This design was run with modified .lib files in place of the original ASAP7 PDK's. Gate delays, capacitances and power were changed (see the excerpt below), so these are not the results of the original ASAP7. The PDK's .lef, .gds and wire RC files are unchanged.

**config.mk**
```make
export PLATFORM = asap7
export DESIGN_NAME = spi_slave_sync
export DESIGN_NICKNAME = d
export VERILOG_FILES = /design/src/rtl/spi_slave_sync.sv
export SDC_FILE = /design/constraint.sdc
export NUM_CORES = 1
export LEC_CHECK = 0
export BUFFER_PORTS_ARGS = -buffer_cell BUFx2_ASAP7_75t_R
export CORE_MARGIN = 3
export CORE_UTILIZATION = 63
export CORNER = TC
export DETAILED_ROUTE_END_ITERATION = 8
export PLACE_DENSITY = 0.89
export REMOVE_ABC_BUFFERS = 1
export SLEW_MARGIN = 20
export SYNTH_ARGS = -nofsm -noshare
export SYNTH_HDL_FRONTEND = slang
export SYNTH_SLANG_ARGS = --single-unit
export TC_NLDM_LIB_FILES = /design/modified/asap7sc7p5t_AO_RVT_TT_nldm_211120.lib /design/modified/asap7sc7p5t_INVBUF_RVT_TT_nldm_220122.lib /design/modified/asap7sc7p5t_OA_RVT_TT_nldm_211120.lib /design/modified/asap7sc7p5t_SIMPLE_RVT_TT_nldm_211120.lib /design/modified/asap7sc7p5t_SEQ_RVT_TT_nldm_220123.lib
```
**constraint.sdc**
```tcl
# times in ps, capacitances in fF
create_clock -name clk -period 670 [get_ports clk]
set_input_delay 0 -clock clk [delete_from_list [all_inputs] [get_ports clk]]
set_output_delay 0 -clock clk [all_outputs]
set_load 5 [all_outputs]
```
**src/rtl/spi_slave_sync.sv**
```systemverilog
// spi_slave_sync: SPI slave whose SCLK/SS/MOSI are sampled into the clk
// domain. Every flop runs on posedge clk. A single-entry TX buffer feeds the
// transmit shift register at frame start, and completed receive words appear
// on DO with a one-clk DO_VALID pulse.
//
// Strobe semantics: DI_WE is a one-clk write strobe that is always accepted
// (there is no ready); DO_VALID and FE are one-clk pulses with no backpressure,
// so DO must be consumed in the cycle DO_VALID is high or read later while it
// holds.
module spi_slave_sync #(
    parameter int WIDTH     = 15,
    parameter bit CPOL      = 1'b0,
    parameter bit CPHA      = 1'b0,
    parameter bit MSB_FIRST = 1'b1
) (
    input  logic             clk,
    input  logic             clr,
    input  logic             SCLK,
    input  logic             SS,
    input  logic             MOSI,
    output logic             MISO,
    input  logic [WIDTH-1:0] DI,
    input  logic             DI_WE,
    output logic [WIDTH-1:0] DO,
    output logic             DO_VALID,
    output logic             TX_FULL,
    output logic             BUSY,
    output logic             UDR,
    output logic             FE
);

    localparam int CW = $clog2(WIDTH + 1);

    typedef enum logic [1:0] {
        S_IDLE  = 2'd0,
        S_SHIFT = 2'd1,
        S_DONE  = 2'd2
    } state_t;

    state_t state_q, state_d;

    // Synchroniser chains: [0] and [1] are the two metastability stages,
    // [2] is the history stage used only for edge detection.
    logic [2:0] sclk_sr;
    logic [2:0] ss_sr;
    logic [1:0] mosi_sr;

    // Tracks how many SS stages hold real samples since clr was released, so
    // the preset value can never be mistaken for an SS that was high.
    logic [2:0] sync_vld;
    logic       armed;

    logic             sclk_rise, sclk_fall;
    logic             lead_edge, trail_edge;
    logic             sample_edge, shift_edge;
    logic             ss_fall, ss_rise;
    logic             mosi_s;

    logic [WIDTH-1:0] tx_buf;
    logic             tx_full;
    logic [WIDTH-1:0] tx_sr;
    logic [WIDTH-1:0] tx_next;
    logic [WIDTH-1:0] rx_sr;
    logic [WIDTH-1:0] rx_next;
    logic [CW-1:0]    bit_cnt;
    logic             first_shift;
    logic [WIDTH-1:0] do_q;
    logic             do_valid_q;
    logic             udr_q;
    logic             fe_q;

    logic             start;
    logic             do_shift;
    logic             do_sample;
    logic             frame_done;
    logic             frame_err;

    // Bring the asynchronous SPI pins into the clk domain; SS presets high and
    // SCLK presets to its idle level so reset release creates no edge.
    always_ff @(posedge clk) begin
        if (clr) begin
            sclk_sr <= {3{CPOL}};
            ss_sr   <= 3'b111;
            mosi_sr <= 2'b00;
        end else begin
            sclk_sr <= {sclk_sr[1:0], SCLK};
            ss_sr   <= {ss_sr[1:0], SS};
            mosi_sr <= {mosi_sr[0], MOSI};
        end
    end

    // Arm frame detection only once a genuine high SS has reached the edge stage.
    always_ff @(posedge clk) begin
        if (clr) begin
            sync_vld <= 3'b000;
            armed    <= 1'b0;
        end else begin
            sync_vld <= {sync_vld[1:0], 1'b1};
            if (sync_vld[2] && ss_sr[2]) begin
                armed <= 1'b1;
            end
        end
    end

    // Decode synchronised edges into sample/shift events for the chosen mode.
    always_comb begin
        sclk_rise   = sclk_sr[1] & ~sclk_sr[2];
        sclk_fall   = ~sclk_sr[1] & sclk_sr[2];
        lead_edge   = CPOL ? sclk_fall : sclk_rise;
        trail_edge  = CPOL ? sclk_rise : sclk_fall;
        sample_edge = CPHA ? trail_edge : lead_edge;
        shift_edge  = CPHA ? lead_edge : trail_edge;
        ss_fall     = ss_sr[2] & ~ss_sr[1];
        ss_rise     = ~ss_sr[2] & ss_sr[1];
        mosi_s      = mosi_sr[1];
    end

    // Next values of the shift registers for the configured bit order.
    always_comb begin
        tx_next = tx_sr;
        rx_next = rx_sr;
        if (MSB_FIRST) begin
            tx_next = {tx_sr[WIDTH-2:0], 1'b0};
            rx_next = {rx_sr[WIDTH-2:0], mosi_s};
        end else begin
            tx_next = {1'b0, tx_sr[WIDTH-1:1]};
            rx_next = {mosi_s, rx_sr[WIDTH-1:1]};
        end
    end

    // Frame state register.
    always_ff @(posedge clk) begin
        if (clr) begin
            state_q <= S_IDLE;
        end else begin
            state_q <= state_d;
        end
    end

    // Frame sequencing: next state plus one-cycle datapath strobes.
    always_comb begin
        state_d    = state_q;
        start      = 1'b0;
        do_shift   = 1'b0;
        do_sample  = 1'b0;
        frame_done = 1'b0;
        frame_err  = 1'b0;
        case (state_q)
            S_IDLE: begin
                if (ss_fall && armed) begin
                    state_d = S_SHIFT;
                    start   = 1'b1;
                end
            end
            S_SHIFT: begin
                // The counter is always below WIDTH here, so an SS release
                // is by definition a short frame.
                if (ss_rise) begin
                    state_d   = S_IDLE;
                    frame_err = 1'b1;
                end else begin
                    do_shift = shift_edge;
                    if (sample_edge) begin
                        do_sample = 1'b1;
                        if (bit_cnt == CW'(WIDTH - 1)) begin
                            frame_done = 1'b1;
                            state_d    = S_DONE;
                        end
                    end
                end
            end
            S_DONE: begin
                // Extra SCLK edges are ignored until the master releases SS.
                if (ss_rise) begin
                    state_d = S_IDLE;
                end
            end
            default: begin
                state_d = S_IDLE;
            end
        endcase
    end

    // TX buffer, shift registers, bit counter and status flags.
    always_ff @(posedge clk) begin
        if (clr) begin
            tx_buf      <= '0;
            tx_full     <= 1'b0;
            tx_sr       <= '0;
            rx_sr       <= '0;
            bit_cnt     <= '0;
            first_shift <= 1'b0;
            do_q        <= '0;
            do_valid_q  <= 1'b0;
            udr_q       <= 1'b0;
            fe_q        <= 1'b0;
        end else begin
            do_valid_q <= frame_done;
            fe_q       <= frame_err;
            if (start) begin
                bit_cnt     <= '0;
                rx_sr       <= '0;
                tx_full     <= 1'b0;
                // With CPHA=1 the first bit is already on MISO before the
                // first shift edge, so that edge must not advance the register.
                first_shift <= CPHA;
                if (DI_WE) begin
                    // A write racing the frame start goes straight out.
                    tx_sr <= DI;
                end else if (tx_full) begin
                    tx_sr <= tx_buf;
                end else begin
                    tx_sr <= '0;
                    udr_q <= 1'b1;
                end
            end else begin
                if (DI_WE) begin
                    tx_buf  <= DI;
                    tx_full <= 1'b1;
                end
                if (do_shift) begin
                    if (first_shift) begin
                        first_shift <= 1'b0;
                    end else begin
                        tx_sr <= tx_next;
                    end
                end
                if (do_sample) begin
                    rx_sr   <= rx_next;
                    bit_cnt <= bit_cnt + CW'(1);
                end
                if (frame_done) begin
                    do_q <= rx_next;
                end
            end
        end
    end

    // Output mapping; MISO only drives data while a frame is shifting.
    always_comb begin
        MISO     = (state_q == S_SHIFT) && (MSB_FIRST ? tx_sr[WIDTH-1] : tx_sr[0]);
        DO       = do_q;
        DO_VALID = do_valid_q;
        TX_FULL  = tx_full;
        BUSY     = (state_q != S_IDLE);
        UDR      = udr_q;
        FE       = fe_q;
    end

endmodule

```
**asap7_excerpts/config.mk**
```make
# From asap7/config.mk (excerpt)
# The design's config.mk overrides what is set with ?=.
export DONT_USE_CELLS          = *x1p*_ASAP7* *xp*_ASAP7*
export DONT_USE_CELLS          += SDF* ICG*
export PLACE_DENSITY ?= 0.60
export MIN_ROUTING_LAYER       ?= M2
export MIN_CLK_ROUTING_LAYER   ?= M4
export MAX_ROUTING_LAYER       ?= M7
```
**asap7_excerpts/tech.lef**
```lef
# From asap7/lef/asap7_tech_1x_201209.lef (excerpt)
LAYER M1
  TYPE ROUTING ;
  DIRECTION VERTICAL ;
  PITCH 0.036 ;
  WIDTH 0.018 ;
END M1
LAYER M2
  TYPE ROUTING ;
  DIRECTION HORIZONTAL ;
  WIDTH 0.018 ;
  PITCH 0.045 0.036 ;
END M2
LAYER M3
  TYPE ROUTING ;
  DIRECTION VERTICAL ;
  PITCH 0.036 ;
  WIDTH 0.018 ;
END M3
LAYER M4
  TYPE ROUTING ;
  DIRECTION HORIZONTAL ;
  PITCH 0.048 ;
  WIDTH 0.024 ;
END M4
LAYER M5
  TYPE ROUTING ;
  DIRECTION VERTICAL ;
  PITCH 0.048 ;
  WIDTH 0.024 ;
END M5
LAYER M6
  TYPE ROUTING ;
  DIRECTION HORIZONTAL ;
  PITCH 0.064 ;
  WIDTH 0.032 ;
END M6
LAYER M7
  TYPE ROUTING ;
  DIRECTION VERTICAL ;
  PITCH 0.064 ;
  WIDTH 0.032 ;
  TYPE ROUTING ;
  DIRECTION VERTICAL ;
END M7
# From asap7/lef/asap7sc7p5t_28_R_1x_220121a.lef (excerpt)
SITE asap7sc7p5t
  CLASS CORE ;
  SIZE 0.054 BY 0.270 ;
END asap7sc7p5t
```
**asap7_excerpts/setRC.tcl**
```tcl
# From asap7/setRC.tcl (excerpt)
# kohm/um and fF/um, for estimates until the routed wires are extracted.
set_layer_rc -layer M2 -resistance 4.62311E-02 -capacitance 1.84542E-01
set_layer_rc -layer M3 -resistance 3.63251E-02 -capacitance 1.53955E-01
set_layer_rc -layer M4 -resistance 2.03083E-02 -capacitance 1.89434E-01
set_layer_rc -layer M5 -resistance 1.93005E-02 -capacitance 1.71593E-01
set_layer_rc -layer M6 -resistance 1.18619E-02 -capacitance 1.76146E-01
set_layer_rc -layer M7 -resistance 1.25311E-02 -capacitance 1.47030E-01
set_wire_rc -signal -resistance 3.23151E-02 -capacitance 1.73323E-01
set_wire_rc -clock -resistance 5.13971E-02 -capacitance 1.44549E-01
```
**asap7_excerpts/modified/cells.lib**
```liberty
/* Modified .lib (not the original ASAP7 values) */
/* An excerpt, not the whole library; the values are the modified ones that the flow read. It holds,
   for a selection of cell families, the type with the most total area after synthesis of run 1. It
   also covers part of the worst setup path after layout of run 1. Some of that path's arcs have
   their delay table, with only the index points near the path's slews and loads. Where several
   tables fit an arc's edges, the slowest sets its delay; tables that set no delay on this path are
   left out. The other tables are samples, cut to their first index points. All files have the units
   and conditions of the first. Other cells, attributes and tables are omitted. */
/* /design/modified/asap7sc7p5t_AO_RVT_TT_nldm_211120.lib (modified) */
library (asap7sc7p5t_AO_RVT_TT_nldm_211120) {
  delay_model : table_lookup;
  capacitive_load_unit (1,ff);
  leakage_power_unit : "1pW";
  time_unit : "1ps";
  voltage_unit : "1V";
  input_threshold_pct_fall : 50;
  input_threshold_pct_rise : 50;
  nom_voltage : 0.7;
  output_threshold_pct_fall : 50;
  output_threshold_pct_rise : 50;
  slew_lower_threshold_pct_fall : 10;
  slew_lower_threshold_pct_rise : 10;
  slew_upper_threshold_pct_fall : 90;
  slew_upper_threshold_pct_rise : 90;
  lu_table_template (delay_template_7x7_x1) {
    variable_1 : input_net_transition;
    variable_2 : total_output_net_capacitance;
  }
  cell (AO21x1_ASAP7_75t_R) {
    area : 0.08748;
    leakage_power () {
      value : 77.6531;
    }
    pin (Y) {
      direction : output;
      function : "(A1 * A2) + (B)";
      timing () {
        related_pin : "A1";
        timing_sense : positive_unate;
        timing_type : combinational;
        cell_rise (delay_template_7x7_x1) {
          index_1 ("5, 10");
          index_2 ("0.72, 1.44, 2.88");
          values ( \
            "17.5016, 20.9368, 27.1787", \
            "18.6646, 22.098, 28.3343" \
          );
        }
      }
    }
    pin (A1) {
      direction : input;
      capacitance : 0.622748;
      rise_capacitance : 0.622748;
      fall_capacitance : 0.613176;
    }
    pin (A2) {
      direction : input;
      capacitance : 0.638422;
      rise_capacitance : 0.638422;
      fall_capacitance : 0.637963;
    }
    pin (B) {
      direction : input;
      capacitance : 0.639225;
      rise_capacitance : 0.632251;
      fall_capacitance : 0.639225;
    }
  }
}
/* /design/modified/asap7sc7p5t_INVBUF_RVT_TT_nldm_220122.lib (modified) */
library (asap7sc7p5t_INVBUF_RVT_TT_nldm_211120) {
  lu_table_template (delay_template_7x7_x1) {
    variable_1 : input_net_transition;
    variable_2 : total_output_net_capacitance;
  }
  cell (BUFx2_ASAP7_75t_R) {
    area : 0.0729;
    leakage_power () {
      value : 72.3058;
    }
    pin (Y) {
      direction : output;
      function : "A";
      timing () {
        related_pin : "A";
        timing_sense : positive_unate;
        timing_type : combinational;
        cell_fall (delay_template_7x7_x1) {
          index_1 ("10, 20, 40");
          index_2 ("1.44, 2.88");
          values ( \
            "21.3636, 24.6182", \
            "25.2644, 28.4282", \
            "32.0876, 35.4269" \
          );
        }
      }
    }
    pin (A) {
      direction : input;
      capacitance : 0.566336;
      rise_capacitance : 0.566336;
      fall_capacitance : 0.566284;
    }
  }
  cell (INVx1_ASAP7_75t_R) {
    area : 0.04374;
    leakage_power () {
      value : 30.6953;
    }
    pin (Y) {
      direction : output;
      function : "!A";
    }
    pin (A) {
      direction : input;
      capacitance : 0.533138;
      rise_capacitance : 0.533138;
      fall_capacitance : 0.532896;
    }
  }
  cell (INVx2_ASAP7_75t_R) {
    area : 0.05832;
    pin (Y) {
      direction : output;
      function : "!A";
      timing () {
        related_pin : "A";
        timing_sense : negative_unate;
        timing_type : combinational;
        cell_fall (delay_template_7x7_x1) {
          index_1 ("20, 40, 80");
          index_2 ("2.88, 5.76");
          values ( \
            "18.2981, 25.5304", \
            "24.3573, 34.1664", \
            "32.2976, 46.0231" \
          );
        }
      }
    }
    pin (A) {
      direction : input;
      capacitance : 1.02582;
      rise_capacitance : 1.02582;
      fall_capacitance : 1.02478;
    }
  }
}
/* /design/modified/asap7sc7p5t_OA_RVT_TT_nldm_211120.lib (modified) */
library (asap7sc7p5t_OA_RVT_TT_nldm_211120) {
  lu_table_template (delay_template_7x7_x1) {
    variable_1 : input_net_transition;
    variable_2 : total_output_net_capacitance;
  }
  power_lut_template (power_template_7x7_x1) {
    variable_1 : input_transition_time;
    variable_2 : total_output_net_capacitance;
  }
  cell (OA211x2_ASAP7_75t_R) {
    area : 0.11664;
    leakage_power () {
      value : 69.7162;
    }
    pin (Y) {
      direction : output;
      function : "(A1 * B * C) + (A2 * B * C)";
      timing () {
        related_pin : "B";
        timing_sense : positive_unate;
        timing_type : combinational;
        when : "(A1 * A2 * C)";
        cell_fall (delay_template_7x7_x1) {
          index_1 ("10, 20, 40");
          index_2 ("1.44, 2.88");
          values ( \
            "45.6759, 50.6888", \
            "49.7684, 54.7572", \
            "59.1825, 64.1053" \
          );
        }
      }
      internal_power () {
        related_pin : "C";
        when : "(!A1 * A2 * B)";
        rise_power (power_template_7x7_x1) {
          index_1 ("5, 10, 20");
          index_2 ("1.44, 2.88");
          values ( \
            "0.145961, 0.150755", \
            "0.144432, 0.149334", \
            "0.143343, 0.14787" \
          );
        }
      }
    }
    pin (A1) {
      direction : input;
      capacitance : 0.53202;
      rise_capacitance : 0.526604;
      fall_capacitance : 0.53202;
    }
    pin (A2) {
      direction : input;
      capacitance : 0.56343;
      rise_capacitance : 0.56315;
      fall_capacitance : 0.56343;
    }
    pin (B) {
      direction : input;
      capacitance : 0.429255;
      rise_capacitance : 0.429255;
      fall_capacitance : 0.422428;
    }
    pin (C) {
      direction : input;
      capacitance : 0.440855;
      rise_capacitance : 0.440855;
      fall_capacitance : 0.431483;
    }
  }
}
/* /design/modified/asap7sc7p5t_SIMPLE_RVT_TT_nldm_211120.lib (modified) */
library (asap7sc7p5t_SIMPLE_RVT_TT_nldm_211120) {
  lu_table_template (delay_template_7x7_x1) {
    variable_1 : input_net_transition;
    variable_2 : total_output_net_capacitance;
  }
  power_lut_template (power_template_7x7_x1) {
    variable_1 : input_transition_time;
    variable_2 : total_output_net_capacitance;
  }
  cell (AND3x1_ASAP7_75t_R) {
    area : 0.08748;
    leakage_power () {
      value : 35.266;
    }
    pin (Y) {
      direction : output;
      function : "(A * B * C)";
      timing () {
        related_pin : "A";
        timing_sense : positive_unate;
        timing_type : combinational;
        cell_rise (delay_template_7x7_x1) {
          index_1 ("5, 10, 20");
          index_2 ("0.72, 1.44");
          values ( \
            "19.9319, 23.3739", \
            "21.1111, 24.5961", \
            "23.7192, 27.1041" \
          );
        }
      }
    }
    pin (A) {
      direction : input;
      capacitance : 0.690013;
      rise_capacitance : 0.689249;
      fall_capacitance : 0.690013;
    }
    pin (B) {
      direction : input;
      capacitance : 0.647028;
      rise_capacitance : 0.647028;
      fall_capacitance : 0.633088;
    }
    pin (C) {
      direction : input;
      capacitance : 0.646179;
      rise_capacitance : 0.646179;
      fall_capacitance : 0.630954;
    }
  }
  cell (NAND2x1_ASAP7_75t_R) {
    area : 0.08748;
    leakage_power () {
      value : 69.339;
    }
    pin (Y) {
      direction : output;
      function : "(!A) + (!B)";
      timing () {
        related_pin : "B";
        timing_sense : negative_unate;
        timing_type : combinational;
        cell_fall (delay_template_7x7_x1) {
          index_1 ("40, 80, 160, 320");
          index_2 ("0.72, 1.44");
          values ( \
            "13.0327, 17.0682", \
            "16.1409, 21.6018", \
            "19.4629, 26.8868", \
            "21.8188, 32.0693" \
          );
        }
      }
      internal_power () {
        related_pin : "B";
        rise_power (power_template_7x7_x1) {
          index_1 ("5, 10, 20");
          index_2 ("0.72, 1.44");
          values ( \
            "0.155116, 0.161286", \
            "0.149014, 0.153848", \
            "0.142977, 0.146655" \
          );
        }
      }
    }
    pin (A) {
      direction : input;
      capacitance : 0.891165;
      rise_capacitance : 0.891165;
      fall_capacitance : 0.858574;
    }
    pin (B) {
      direction : input;
      capacitance : 0.891298;
      rise_capacitance : 0.889959;
      fall_capacitance : 0.891298;
    }
  }
  cell (NAND2x2_ASAP7_75t_R) {
    area : 0.1458;
    pin (Y) {
      direction : output;
      function : "(!A) + (!B)";
      timing () {
        related_pin : "B";
        timing_sense : negative_unate;
        timing_type : combinational;
        cell_rise (delay_template_7x7_x1) {
          index_1 ("80, 160");
          index_2 ("23.04, 46.08");
          values ( \
            "80.6752, 126.412", \
            "109.637, 157.541" \
          );
        }
      }
    }
    pin (A) {
      direction : input;
      capacitance : 1.72985;
      rise_capacitance : 1.72985;
      fall_capacitance : 1.66279;
    }
    pin (B) {
      direction : input;
      capacitance : 1.83557;
      rise_capacitance : 1.83433;
      fall_capacitance : 1.83557;
    }
  }
  cell (NOR2x1_ASAP7_75t_R) {
    area : 0.08748;
    leakage_power () {
      value : 47.5964;
    }
    pin (Y) {
      direction : output;
      function : "(!A * !B)";
      timing () {
        related_pin : "A";
        timing_sense : negative_unate;
        timing_type : combinational;
        cell_rise (delay_template_7x7_x1) {
          index_1 ("5, 10");
          index_2 ("0.72, 1.44");
          values ( \
            "13.3894, 17.437", \
            "15.5586, 19.6382" \
          );
        }
      }
    }
    pin (A) {
      direction : input;
      capacitance : 1.08147;
      rise_capacitance : 1.04084;
      fall_capacitance : 1.08147;
    }
    pin (B) {
      direction : input;
      capacitance : 1.09855;
      rise_capacitance : 1.09855;
      fall_capacitance : 1.09589;
    }
  }
  cell (OR3x1_ASAP7_75t_R) {
    area : 0.08748;
    leakage_power () {
      value : 44.4539;
    }
    pin (Y) {
      direction : output;
      function : "(A) + (B) + (C)";
    }
    pin (A) {
      direction : input;
      capacitance : 0.567849;
      rise_capacitance : 0.567849;
      fall_capacitance : 0.565836;
    }
    pin (B) {
      direction : input;
      capacitance : 0.53094;
      rise_capacitance : 0.520073;
      fall_capacitance : 0.53094;
    }
    pin (C) {
      direction : input;
      capacitance : 0.531214;
      rise_capacitance : 0.519334;
      fall_capacitance : 0.531214;
    }
  }
  cell (OR4x1_ASAP7_75t_R) {
    area : 0.10206;
    pin (Y) {
      direction : output;
      function : "(A) + (B) + (C) + (D)";
      timing () {
        related_pin : "C";
        timing_sense : positive_unate;
        timing_type : combinational;
        cell_fall (delay_template_7x7_x1) {
          index_1 ("20, 40");
          index_2 ("5.76, 11.52, 23.04, 46.08");
          values ( \
            "58.3332, 77.2494, 113.464, 185.186", \
            "61.9931, 80.9425, 117.119, 188.854" \
          );
        }
      }
    }
    pin (A) {
      direction : input;
      capacitance : 0.572328;
      rise_capacitance : 0.572328;
      fall_capacitance : 0.568798;
    }
    pin (B) {
      direction : input;
      capacitance : 0.529781;
      rise_capacitance : 0.519431;
      fall_capacitance : 0.529781;
    }
    pin (C) {
      direction : input;
      capacitance : 0.525866;
      rise_capacitance : 0.515548;
      fall_capacitance : 0.525866;
    }
    pin (D) {
      direction : input;
      capacitance : 0.544543;
      rise_capacitance : 0.5326;
      fall_capacitance : 0.544543;
    }
  }
  cell (XNOR2x2_ASAP7_75t_R) {
    area : 0.16038;
    leakage_power () {
      value : 137.191;
    }
    pin (Y) {
      direction : output;
      function : "(A * B) + (!A * !B)";
      timing () {
        related_pin : "A";
        timing_sense : positive_unate;
        timing_type : combinational;
        when : "B";
        cell_rise (delay_template_7x7_x1) {
          index_1 ("5, 10, 20");
          index_2 ("1.44, 2.88");
          values ( \
            "19.2159, 22.4589", \
            "20.2291, 23.4716", \
            "22.2018, 25.4336" \
          );
        }
      }
    }
    pin (A) {
      direction : input;
      capacitance : 0.933749;
      rise_capacitance : 0.929657;
      fall_capacitance : 0.933749;
    }
    pin (B) {
      direction : input;
      capacitance : 0.902734;
      rise_capacitance : 0.902734;
      fall_capacitance : 0.802339;
    }
  }
}
/* /design/modified/asap7sc7p5t_SEQ_RVT_TT_nldm_220123.lib (modified) */
library (asap7sc7p5t_SEQ_RVT_TT_nldm_220123) {
  lu_table_template (delay_template_7x7) {
    variable_1 : input_net_transition;
    variable_2 : total_output_net_capacitance;
  }
  power_lut_template (passive_power_template_7x1) {
    variable_1 : input_transition_time;
  }
  cell (DFFHQNx1_ASAP7_75t_R) {
    area : 0.2916;
    leakage_power () {
      value : 160.816;
    }
    pin (QN) {
      direction : output;
      function : "IQN";
      timing () {
        related_pin : "CLK";
        timing_sense : non_unate;
        timing_type : rising_edge;
        cell_rise (delay_template_7x7) {
          index_1 ("40, 80");
          index_2 ("2.88, 5.76");
          values ( \
            "65.1886, 77.56", \
            "72.1012, 84.4767" \
          );
        }
      }
    }
    pin (CLK) {
      direction : input;
      capacitance : 0.579178;
      rise_capacitance : 0.57885;
      fall_capacitance : 0.579178;
      internal_power () {
        when : "(!D * !QN)";
        fall_power (passive_power_template_7x1) {
          index_1 ("5, 10, 20");
          values ( \
            "0.522192, 0.519069, 0.5137" \
          );
        }
      }
    }
    pin (D) {
      direction : input;
      capacitance : 0.681763;
      rise_capacitance : 0.681763;
      fall_capacitance : 0.677961;
    }
    ff (IQN,IQNN) {
      clocked_on : "CLK";
      next_state : "!D";
    }
  }
}
```
Results with the modified .lib:
==> Yosys cells after proc, flatten, opt, wreduce, memory -nomap -nowiden <==
Index checks and enable logic that the tools add are counted.
{ "word_totals": {"reg_bits": 81, "inputBits": 21, "output_inout_bits": 21, "elab_cells": 71} }
{ "classes": {"n_addsub": 1, "n_eq_ne": 7, "muxes": 23, "n_bitwise": 12, "reduce_logical": 12} }
{ "op_table": {"columns": ["operator", "count"], "rows": [
  ["$mux 15", 4],
  ["$mux 1", 13],
  ["$mux 2", 5],
  ["$not 1->1", 8],
  ["$ne 3x3->1 const B", 2],
  ["$pmux 2 s3", 1],
  ["$add 4x1->4 const B", 1],
  ["$and 1x1->1", 4],
  ["$eq 4x4->1 const B", 1],
  ["$ne 2x2->1 const B", 2],
  ["$reduce_and 2->1", 2],
  ["$reduce_and 4->1", 1],
  ["$reduce_bool 2->1", 2],
  ["$reduce_or 2->1", 2],
  ["$logic_and 1x1->1", 3],
  ["$reduce_and 3->1", 1],
  ["$eq 2x1->1 const B", 1],
  ["$eq 2x2->1 const B", 1],
  ["$logic_not 2->1", 1]
]} }

==> Longest topological paths before layout <==
Gate-level depths: netlist of run 1.
{ "logic_depth": {"word_depth": 7, "mapped_depth": 7, "mapped_depth_nobuf": 5} }

==> Worst setup path before layout of run 1 <==
Ideal clock, no wire load.
{ "synth_path": {"path_type": "reg-to-reg", "from": "register state_q[0]", "to": "register tx_sr[0]", "setup_ps": 19.2, "arrival_time_ps": 246.1, "required_time_ps": 650.8, "path_slack_ps": 404.6, "path_stages_with_launch": 7, "n_path_buf": 1, "period_less_slack_ps": 265.4, "cell_sequence": "DFFHQNx1 -> INVx2 -> OA211x2 -> BUFx3 -> AND2x2 -> OR3x1 -> AOI21x1"} }
{ "synth_via": {"elab_chain_cells": 3, "word_cells_on_any_way": 6, "classes_between": "1 x eq/ne; 3 x mux; 2 x reduce/logical"} }
{ "synth_lines": {"columns": ["item", "line_no", "source"], "rows": [
  ["start, declared", "40", "state_t state_q, state_d;"],
  ["start signal, assigned", "136", "state_q <= state_d;"],
  ["$eq 2x1->1 / $logic_not 2->1 (equally long branches)", "148", "case (state_q)"],
  ["$mux 1", "148", null],
  ["$reduce_bool 2->1 (no source line) / $mux 15 (equally long branches)", null, null],
  ["end signal, assigned", "211", "tx_sr <= tx_buf;"],
  ["end signal, assigned", "225", "tx_sr <= tx_next;"],
  ["end, declared", "61", "logic [WIDTH-1:0] tx_sr;"]
]} }
Parallel ways exist; a longest one is shown, timed or not.
A chain may end at the register's enable or synchronous reset.

==> Worst setup path after layout of run 1 <==
{ "layout_path": {"from": "register ss_sr[1]", "to": "register tx_buf[4]"} }
{ "layout_via": {"elab_chain_cells": 7} }
{ "layout_lines": {"columns": ["item", "line_no", "source"], "rows": [
  ["start, declared", "45", "logic [2:0] ss_sr;"],
  ["start signal, assigned", "87", "ss_sr <= {ss_sr[1:0], SS};"],
  ["$not 1->1", "113", "ss_fall = ss_sr[2] & ~ss_sr[1];"],
  ["$and 1x1->1", "113", null],
  ["$logic_and 1x1->1", "150", "if (ss_fall && armed) begin"],
  ["$mux 1", "150", null],
  ["$mux 1", "148", null],
  ["$not 1->1 (no source line)", null, null],
  ["$reduce_and 2->1 (no source line)", null, null],
  ["end signal, assigned", "187", "tx_buf <= '0;"],
  ["end signal, assigned", "218", "tx_buf <= DI;"],
  ["end, declared", "59", "logic [WIDTH-1:0] tx_buf;"]
]} }
Every way passes these cells.

==> Use of the excerpt's cells after synthesis of run 1 <==
{ "synth_cell_usage": {"columns": ["lib_cell", "count", "area_um2"], "rows": [
  ["DFFHQNx1", 81, 23.620],
  ["OA211x2", 47, 5.482],
  ["NAND2x1", 34, 2.974],
  ["OR3x1", 32, 2.799],
  ["AO21x1", 31, 2.712],
  ["INVx1", 41, 1.793],
  ["AND3x1", 18, 1.575],
  ["BUFx2", 17, 1.239],
  ["NOR2x1", 6, 0.525],
  ["OR4x1", 3, 0.306],
  ["NAND2x2", 2, 0.292],
  ["XNOR2x2", 1, 0.160],
  ["INVx2", 2, 0.117],
  ["other types (17)", 67, 8.136],
  ["total", 382, 51.730]
]} }

==> Slew, load and delay along the final worst setup path of run 1 <==
Loads are pin plus wire capacitance. Wire resistance can move a delay away from a plain table lookup.
{ "layout_launch": {"path_type": "reg-to-reg", "launch_clk_at_ps": 77.4} }
{ "layout_path_arcs": {"columns": ["lib_cell", "pins", "edges", "wire_delay_in_ps", "in_slew_ps", "load_fF", "arc_delay_ps", "out_arrival_ps"], "rows": [
  ["DFFHQNx1", "CLK->QN", "rise->rise", 0.0, 54.6, 5.00, 76.6, 153.9],
  ["INVx2", "A->Y", "rise->fall", 0.3, 52.7, 3.52, 29.2, 183.4],
  ["OR4x1", "C->Y", "fall->fall", 0.4, 34.2, 16.23, 90.7, 274.4],
  ["NAND2x2", "B->Y", "fall->rise", 4.4, 122.8, 25.40, 97.5, 376.3],
  ["NAND2x1", "B->Y", "rise->fall", 5.4, 142.7, 1.01, 21.5, 403.2],
  ["OA211x2", "B->Y", "fall->fall", 0.2, 30.6, 1.15, 53.8, 457.2],
  ["BUFx2", "A->Y", "fall->fall", 0.2, 23.8, 0.78, 25.1, 482.4]
]} }
{ "layout_path_end": {"arrival_time_ps": 482.5, "required_time_ps": 748.2, "path_slack_ps": 265.7} }

Results with the modified .lib:
==> results_dict.tcl, run 1 <==
set metrics [dict create \
    status "finished, final reports clean" \
    grt_overflow 0 \
    core-area_sq_um 77.9 \
    yosysMostFrequentCell "DFFHQNx1" \
    crit_fanout 30 \
    drt-total-wl_microns 981 \
    cts_tree "built" \
    postCtsSetupRepairBufs 0 \
    p_per_area_nw_per_um2 3840 \
    ir_drop_v 0.00118 \
    io_buffer_count 41 \
    avgSynthCellArea_sq_um 0.135 \
    p_sw_frac 0.349 \
    slew_violations 0 \
    ys_types 30 \
    clock_latency_ps 80 \
    viasPerCell 6.90 \
    fin_crit_ps 404 \
    grt_pass1_wl_microns 1610 \
    numCtsBuffers 9 \
    netlist_instances 382 \
    nNetsFinal 502 \
    setup_viol 0 \
    diodes 0 \
    dr.pass1.iters 4 \
    p_total_w 0.000237 \
    power_frac_clock 0.343 \
    ys.flop_type "DFFHQNx1" \
    tightest_slew_ps 198 \
    hpwl_microns 603 \
    p_sw_w 0.0000827 \
    die_w_microns 15.1 \
    intPower_w 0.000154 \
    synth_commonest_cells "81 x DFFHQNx1, 47 x OA211x2, 41 x INVx1" \
    seqPwrFrac 0.570 \
    final_antenna_net_count 0 \
    power_frac_comb 0.088 \
    finalCritPeriodShare 0.603 \
    track_usage 0.0526 \
    critPathTopFamily "simple AND/OR/NAND/NOR gates" \
    crit_type "flop to flop" \
    postLayoutCellArea_sq_um 61.8 \
    cts.sinks 81 \
    crit_buf_inv 2 \
    hold_viol_final 0 \
    htreeDepth 3 \
    hold_class "primary input to flop" \
    die_h_microns 15.1 \
    vias 3796 \
    dr.first_iter.drc_count 111 \
    maxCapViolCount 0 \
    io_pins 42 \
    p_leak_nw 32.8 \
    cp_slowest_cell "NAND2x2" \
    finClkSkew_ps 10.3 \
    synth_top_area_frac 0.457 \
    ys_async_sr_fraction 0 \
    grt_pass1_vias 3498 \
    worst_slack_ps 266 \
    syn-cell-area_sq_um 51.7 \
    clk_pin_slew_worst_paths_ps 55 \
    cp.arrival_ps 482 \
    cts_root_buffer "BUFx2" \
    required_ps 748 \
    place_area_sq_um 53.8 \
    start_util 0.664 \
    preCtsSetupSlack_ps 302 \
    slowest_delay_ps 98 \
    rrSetupSlack_ps 266 \
    area_growth_pct 19.4 \
    cp_cell_sequence "INVx2 > OR4x1 > NAND2x2 > NAND2x1 > OA211x2 > BUFx2" \
    synth_largest_area_cell "DFFHQNx1" \
    wl_per_cell_microns 1.78 \
    setup_tns_ps 0 \
    relSlewSlack 0.382 \
    rsz0062_at_grt "false" \
    die-area_sq_um 227 \
    endpoint_kind "flop" \
    place.gp.congestion 0.533 \
    ys_seq_area_frac 0.457 \
    synth-seq-cells 81 \
    clock_path_buffers 2 \
    row_count 32 \
    grt_max_degree 41 \
    max_freq_mhz 2470 \
    yosys-top-cells-area "DFFHQNx1 46%, OA211x2 11%, NAND2x1 5.7%" \
    ys_warn_count 1 \
    fill_cells 337 \
    drc 0 \
    critPathLaunchType "flop" \
    drive_gt1_frac 0.424 \
    final_util 0.793 \
]
-- sequential cells by signal, summed over array words and instances, names as in the netlist, 2 cells and up --
| signal | count |
|---|---|
| sync_vld | 3 |
| bit_cnt | 4 |
| tx_sr | 15 |
| sclk_sr | 3 |
| ss_sr | 3 |
| state_q | 2 |
| tx_buf | 15 |
| mosi_sr | 2 |
| DO | 15 |
| rx_sr | 14 |
-- worst reg2reg max path: cells and delay by family (launching register included) --
| family | cells | stage delay [ps] |
|---|---|---|
| flip-flops | 1 | 77 |
| buffers and inverters | 2 | 55 |
| AO/OA/AOI/OAI | 1 | 54 |
| AND/OR/NAND/NOR | 3 | 220 |
-- layout by cell type, fill, tap and decap left out --
cell / n
CKINVDCx5p33: 1
INVx6: 3
XOR2x2: 1
AOI21x1: 16
XNOR2x2: 1
INVx2: 3
CKINVDCx11: 1
CKINVDCx8: 2
AND4x1: 1
OR4x1: 3
OA211x2: 47
BUFx2: 128
NOR2x1: 6
OR2x2: 2
AO221x1: 14
AND3x1: 18
OR3x1: 32
INVx1: 40
INVx3: 1
AND2x4: 1
AO211x2: 1
NAND2x1: 34
OR5x1: 1
NOR2x2: 2
AOI211x1: 1
NAND2x2: 2
AND5x1: 2
DFFHQNx1: 81
AND2x2: 7
OA21x2: 3
AO21x1: 31
-- timing repair --
item                                    CTS  global route
endpoints found under the setup margin    0             0
endpoints found under the hold margin    41             0
hold buffers                             78             0
gates resized for setup                   0             0
-- metrics by stage --
stage               cells  hold WS, ps
floorplan             351        -4.06
global placement      456         23.0
detailed placement    456         23.3
CTS                   550        0.524
global route          550        0.904
finish                550        0.958
-- cells by family (layout without fill, tap and decap cells) --
kind of cell / Yosys count / after routing / synth area share
buffers and inverters: 75 / 179 / 0.0933
DFF: 81 / 81 / 0.457
xor gates and xnor gates: 2 / 2 / 0.00620
AOI/OAI and AO/OA: 113 / 113 / 0.248
and+or+nand+nor: 111 / 111 / 0.196
-- power groups by stage --
stage               Combinational (W)  Sequential [W]  Clock (W)
floorplan                  0.00000993        0.000140          0
global placement            0.0000149        0.000141          0
detailed placement          0.0000152        0.000141          0
CTS                         0.0000203        0.000135  0.0000813
global route                0.0000219        0.000135  0.0000866
finish                      0.0000208        0.000135  0.0000813
-- final cells by class --
| type | count | area (sq um) | share of cell area |
|---|---|---|---|
| clock buffers | 9 | 0.656 | 0.0106 |
| clock inverters | 7 | 1.69 | 0.0274 |
| inverters | 44 | 2.00 | 0.0323 |
| multi-input cells | 226 | 23.3 | 0.377 |
| flip-flops and latches | 81 | 23.6 | 0.382 |
| well taps | 64 | 1.87 | 0.0302 |
| repair buffers | 119 | 8.68 | 0.140 |
-- worst paths after layout --
| kind | start | end | depth (start not counted) |
|---|---|---|---|
| worst max-delay path | ss_sr[1] | tx_buf[4] | 6 |
| worst min-delay path | clr | tx_sr[3] | 4 |
| worst max register to register | ss_sr[1] | tx_buf[4] | 6 |
| worst min register to register | ss_sr[0] | ss_sr[1] | 1 |
-- routing by layer --
layer / global-route usage / vias up / wire [microns] / share of wire
M1: - / 1529 / - / -
M2: 0.108 / 1992 / 347 / 0.35
M3: 0.108 / 242 / 495 / 0.50
M4: 0.0207 / 31 / 103 / 0.10
M5: 0.0180 / 2 / 34 / 0.035
M6: 0 / 0 / 0 / 0
M7: 0 / - / 0 / 0
(Power assumes the default switching activity.)
==> inputs of run 2 (changes only) <==
--- a/config.mk
+++ b/config.mk
@@ -7,10 +7,10 @@
 export LEC_CHECK = 0
 export BUFFER_PORTS_ARGS = -buffer_cell BUFx2_ASAP7_75t_R
 export CORE_MARGIN = 3
-export CORE_UTILIZATION = 63
+export CORE_UTILIZATION = 53
 export CORNER = TC
 export DETAILED_ROUTE_END_ITERATION = 8
-export PLACE_DENSITY = 0.89
+export PLACE_DENSITY = 0.8
 export REMOVE_ABC_BUFFERS = 1
 export SLEW_MARGIN = 20
 export SYNTH_ARGS = -nofsm -noshare
==> constraint.sdc (replaced) <==
# times in ps, capacitances in fF
create_clock -name clk -period 369 [get_ports clk]
set_input_delay 0 -clock clk [delete_from_list [all_inputs] [get_ports clk]]
set_output_delay 0 -clock clk [all_outputs]
set_load 5 [all_outputs]
Results with the modified .lib:
==> results_dict.tcl, run 2 (synthesis gave the netlist of run 1 again) <==
set metrics [dict create \
    crit_type "flop to flop" \
    max_freq_mhz 2870 \
    numCtsBuffers 9 \
    drc 0 \
    cts_root_buffer "BUFx2" \
    clk_pin_slew_worst_paths_ps 48 \
    track_usage 0.0441 \
    hold_viol_final 0 \
    grt_pass1_wl_microns 1480 \
    final_util 0.647 \
    core-area_sq_um 92.9 \
    grt_pass1_vias 3246 \
    hpwl_microns 612 \
    cts_tree "built" \
    required_ps 442 \
    hold_class "primary input to flop" \
    die_w_microns 15.9 \
    critPathLaunchType "flop" \
    slew_violations 0 \
    cts-resized-gates 0 \
    finalNonFillerCells 540 \
    seq_area_sq_um 23.6 \
    rsz0062_at_grt "false" \
    ir_drop_v 0.00279 \
    r2r_cells 6 \
    fin_crit_ps 348 \
    start_util 0.557 \
    dr.pass1.iters 3 \
    nNetsFinal 488 \
    hp-start "DI[13]" \
    min_to "tx_buf[13]" \
    diodes 0 \
    postCtsSetupRepairBufs 0 \
    vias 3615 \
    clock_latency_ps 73 \
    rr_endpoint "tx_buf[6]" \
    die_h_microns 15.9 \
    io_pins 42 \
    wl_per_cell_microns 1.69 \
    status "finished, final reports clean" \
    tightest_slew_ps 185 \
    rrSetupSlack_ps 21 \
    htreeDepth 3 \
    final_antenna_net_count 0 \
    preCtsSetupSlack_ps 44.1 \
    p_leak_nw 32.1 \
    crit_fanout 30 \
    io_buffer_count 41 \
    whs_path_depth 4 \
    die-area_sq_um 252 \
    setup_viol 0 \
    drt-total-wl_microns 914 \
    area_growth_pct 16.2 \
    r2r-start "ss_sr[1]" \
    worst_slack_ps 20.8 \
    fill_cells 493 \
    clock_path_buffers 2 \
    layout_common_cells "109 x BUFx2, 81 x DFFHQNx1, 47 x OA211x2, 40 x INVx1, 34 x NAND2x1" \
    place.gp.congestion 0.501 \
    setup_tns_ps 0 \
    maxCapViolCount 0 \
    grt_overflow 0 \
    finClkSkew_ps 8.96 \
    grt_max_degree 41 \
    mostFrequentLayoutCell "BUFx2" \
    drive_gt1_frac 0.404 \
    dpl.cell_count 467 \
    multi_input_area_sq_um 23.3 \
    finalCritPeriodShare 0.944 \
    holdBufCountCts 47 \
    cp.arrival_ps 421 \
    viasPerCell 6.69 \
    dr.first_iter.drc_count 97 \
    cts.sinks 81 \
    p_per_area_nw_per_um2 6800 \
    relSlewSlack 0.421 \
    row_count 35 \
    endpoint_kind "flop" \
]
[run 2: how the worst max path moves through the flow]
stage                 end  slack [ps]        from  depth (start not counted)
3_5_place_dp     tx_sr[7]          44  state_q[0]                          5
2_1_floorplan   tx_buf[0]          31  state_q[0]                          4
5_1_grt        tx_buf[10]           6    ss_sr[1]                          5
6_report        tx_buf[6]          21    ss_sr[1]                          6
3_3_place_gp     tx_sr[7]          48  state_q[0]                          5
4_1_cts         tx_buf[8]          23    ss_sr[1]                          5
[run 2: layout make-up]
cell class	instances	share of cell area
clock buffer	12	0.0199
tap	70	0.0340
inverter	44	0.0332
multi-input combinational	226	0.387
timing repair buffer	105	0.130
sequential	81	0.393
clock inverter	2	0.00315
[run 2: critical path: stages, from the launching register on]
cell and delay, ps:
DFFHQNx1 74, INVx2 28, OR4x1 70, NAND2x2 76
NAND2x1 19, OA211x2 51, BUFx2 24
[run 2: metal layers]
layer	GRT usage	routed length [microns]
M7	0	0
M6	0	0
M5	0.0139	28
M4	0.0221	95
M3	0.0860	446
M2	0.0930	343
[run 2: report_power, final]
group	switching (W)	internal, W
clock network	0.0000981	0.0000309
logic	0.0000218	0.0000141
registers	0.00000480	0.000239
total	0.000125	0.000284
[run 2: per-stage QoR]
| stage | hold WS [ps] | total power [W] | instance area, sq um |
|---|---|---|---|
| global placement | 23.1 | 0.000283 | 54.4 |
| CTS | 0.00851 | 0.000408 | 59.2 |
| detailed placement | 23.1 | 0.000284 | 54.4 |
| global route | 0.0205 | 0.000421 | 60.1 |
| floorplan | -4.06 | 0.000273 | 48.9 |
| finish | 2.93 | 0.000409 | 60.1 |
==> inputs of run 3 (changes only) <==
--- a/config.mk
+++ b/config.mk
@@ -5,12 +5,14 @@
 export SDC_FILE = /design/constraint.sdc
 export NUM_CORES = 1
 export LEC_CHECK = 0
+export ABC_AREA = 1
 export BUFFER_PORTS_ARGS = -buffer_cell BUFx2_ASAP7_75t_R
 export CORE_MARGIN = 3
-export CORE_UTILIZATION = 53
+export CORE_UTILIZATION = 54
 export CORNER = TC
 export DETAILED_ROUTE_END_ITERATION = 8
-export PLACE_DENSITY = 0.8
+export MAX_ROUTING_LAYER = M5
+export PLACE_DENSITY = 0.81
 export REMOVE_ABC_BUFFERS = 1
 export SLEW_MARGIN = 20
 export SYNTH_ARGS = -nofsm -noshare
Results with the modified .lib:
==> results_dict.tcl, run 3 <==
set metrics [dict create \
    status "finished, final reports clean" \
    crit_buf_inv 4 \
    io_buffer_count 41 \
    crit_type "flop to flop" \
    crit_fanout 23 \
    vias 3884 \
    critPathTopFamily "simple AND/OR/NAND/NOR gates" \
    mostFrequentLayoutCell "BUFx2" \
    intPower_w 0.000297 \
    p_per_area_nw_per_um2 6250 \
    ys.flop_type "DFFHQNx1" \
    die_h_microns 16.6 \
    hold_class "primary input to flop" \
    place.gp.congestion 0.560 \
    hold_viol_final 0 \
    cts-resized-gates 0 \
    clk_pin_slew_worst_paths_ps 53 \
    holdBufCountCts 79 \
    cp.arrival_ps 387 \
    layout_common_cells "132 x BUFx2, 81 x DFFHQNx1, 69 x NAND2x1, 51 x AOI21x1, 45 x INVx1" \
    ys_async_sr_fraction 0 \
    drt-total-wl_microns 1030 \
    grt_pass1_vias 3844 \
    yosysMostFrequentCell "DFFHQNx1" \
    die_w_microns 16.6 \
    finalCritPeriodShare 0.874 \
    synth_largest_area_cell "DFFHQNx1" \
    endpoint_kind "flop" \
    viasPerCell 6.16 \
    setup_tns_ps 0 \
    finClkSkew_ps 8.48 \
    p_sw_frac 0.330 \
    ir_drop_v 0.00292 \
    power_frac_clock 0.348 \
    io_pins 42 \
    row_count 38 \
    area_growth_pct 17.6 \
    cp_cell_sequence "INVx2 > AND3x2 > NAND2x2 > BUFx6f > AND2x4 > NAND2x1 > BUFx2 > AOI21x1 > BUFx2" \
    seqPwrFrac 0.550 \
    hpwl_microns 683 \
    fin_crit_ps 322 \
    grt_pass1_wl_microns 1760 \
    cp_slowest_cell "DFFHQNx1" \
    netlist_instances 440 \
    fill_cells 580 \
    core-area_sq_um 108 \
    holdWs_ps 1.44 \
    place_area_sq_um 62.7 \
    cp_common_cell "BUFx2" \
    drc 0 \
    diodes 0 \
    clock_latency_ps 76 \
    critPathLaunchType "flop" \
    drive_gt1_frac 0.364 \
    dr.pass1.iters 3 \
    p_leak_nw 38.5 \
    ys_warn_count 1 \
    start_util 0.557 \
    wl_per_cell_microns 1.64 \
    synth_commonest_cells "81 x DFFHQNx1, 69 x NAND2x1, 51 x AOI21x1" \
    synth-seq-cells 81 \
    ys_seq_area_frac 0.392 \
    power_frac_comb 0.102 \
    required_ps 434 \
    postLayoutCellArea_sq_um 70.8 \
    slew_violations 0 \
    postCtsSetupRepairBufs 0 \
    numCtsBuffers 9 \
    synth_fa_ha_area_frac 0 \
    synth_comb_area_leader "simple AND/OR/NAND/NOR gates" \
    cts_root_buffer "BUFx2" \
    relSlewSlack 0.613 \
    track_usage 0.0606 \
    cts.sinks 81 \
    synthSimpleGateAreaFrac 0.313 \
    rsz0062_at_grt "false" \
    htreeDepth 3 \
    synth_top_area_frac 0.392 \
    maxCapViolCount 0 \
    grt_overflow 0 \
    syn-cell-area_sq_um 60.2 \
    grt_max_degree 34 \
    slowest_delay_ps 68 \
    cts_tree "built" \
    p_sw_w 0.000146 \
    die-area_sq_um 274 \
    avgSynthCellArea_sq_um 0.137 \
    clock_path_buffers 2 \
    final_antenna_net_count 0 \
    synth-compound-area-share 0.198 \
    nNetsFinal 571 \
    yosys-top-cells-area "DFFHQNx1 39%, NAND2x1 10%, AOI21x1 9.9%" \
    dr.first_iter.drc_count 77 \
    synth_xor_area_frac 0.00533 \
    ys_types 27 \
    setup_viol 0 \
    tightest_slew_ps 124 \
    max_freq_mhz 3100 \
]
==> run 3: changes by cell type in the layout (fill, tap and decap cells not counted), moves of 23 or more <==
cell and delta:
OA211x2 -47, AOI21x1 +35, NAND2x1 +35, NAND3x1 +30
OR3x1 -27, BUFx2 +23
==> run 3: worst min-delay path: cells and delay by family <==
| family | cells | cell delay (ps) |
|---|---|---|
| and+or+nand+nor | 4 | 52 |
| AOI/OAI and AO/OA | 1 | 11 |
| buffers and inverters | 2 | 35 |
==> run 3: metal layers <==
metal | GRT usage | wire (microns) | vias to the layer above
M2 | 0.0990 | 401 | 2086
M1 | - | - | 1633
M7 | - | 0 | -
M5 | 0.0133 | 41 | 0
M3 | 0.0942 | 522 | 125
M4 | 0.0191 | 68 | 40
M6 | - | 0 | 0
==> run 3: layout make-up <==
| type | instances | area, sq um | share of cell area |
|---|---|---|---|
| multi-input combinational | 280 | 31.1 | 0.439 |
| sequential | 81 | 23.6 | 0.334 |
| timing repair buffer | 128 | 9.52 | 0.134 |
| inverter | 50 | 2.26 | 0.0319 |
| tap | 76 | 2.22 | 0.0313 |
| clock buffer | 12 | 1.41 | 0.0200 |
| clock inverter | 4 | 0.671 | 0.00947 |
==> run 3: logic make-up after synthesis <==
group | Yosys count
xor+xnor | 2
flops | 81
compound gates | 100
simple gates | 178
buf+inv | 79
==> run 3: metrics by stage <==
stage          utilization  worst slack (ps)  cells  total power (W)
2_1_floorplan            -              13.4    411         0.000275
3_3_place_gp         0.580              80.6    532         0.000289
3_5_place_dp         0.580              71.8    532         0.000289
4_1_cts              0.653              48.5    627         0.000443
5_1_grt              0.655              33.3    631         0.000455
6_report             0.655              46.6    631         0.000443
==> run 3: final timing paths <==
kind | from | end | slack [ps] | cells past startpoint
setup / recovery | ss_sr[2] | tx_buf[10] | 47 | 9
hold / removal | DI[2] | tx_sr[2] | 1 | 7
setup reg to reg | ss_sr[2] | tx_buf[10] | 47 | 9
hold reg to reg | ss_sr[0] | ss_sr[1] | 42 | 1
==> run 3: power groups by stage <==
stage                     Sequential (W)  Clock (W)  Combinational, W
after detailed placement        0.000254          0         0.0000352
after global routing            0.000244   0.000163         0.0000480
final                           0.000243   0.000154         0.0000451
after CTS                       0.000243   0.000155         0.0000448
after floorplan                 0.000254          0         0.0000216
after global placement          0.000254          0         0.0000348
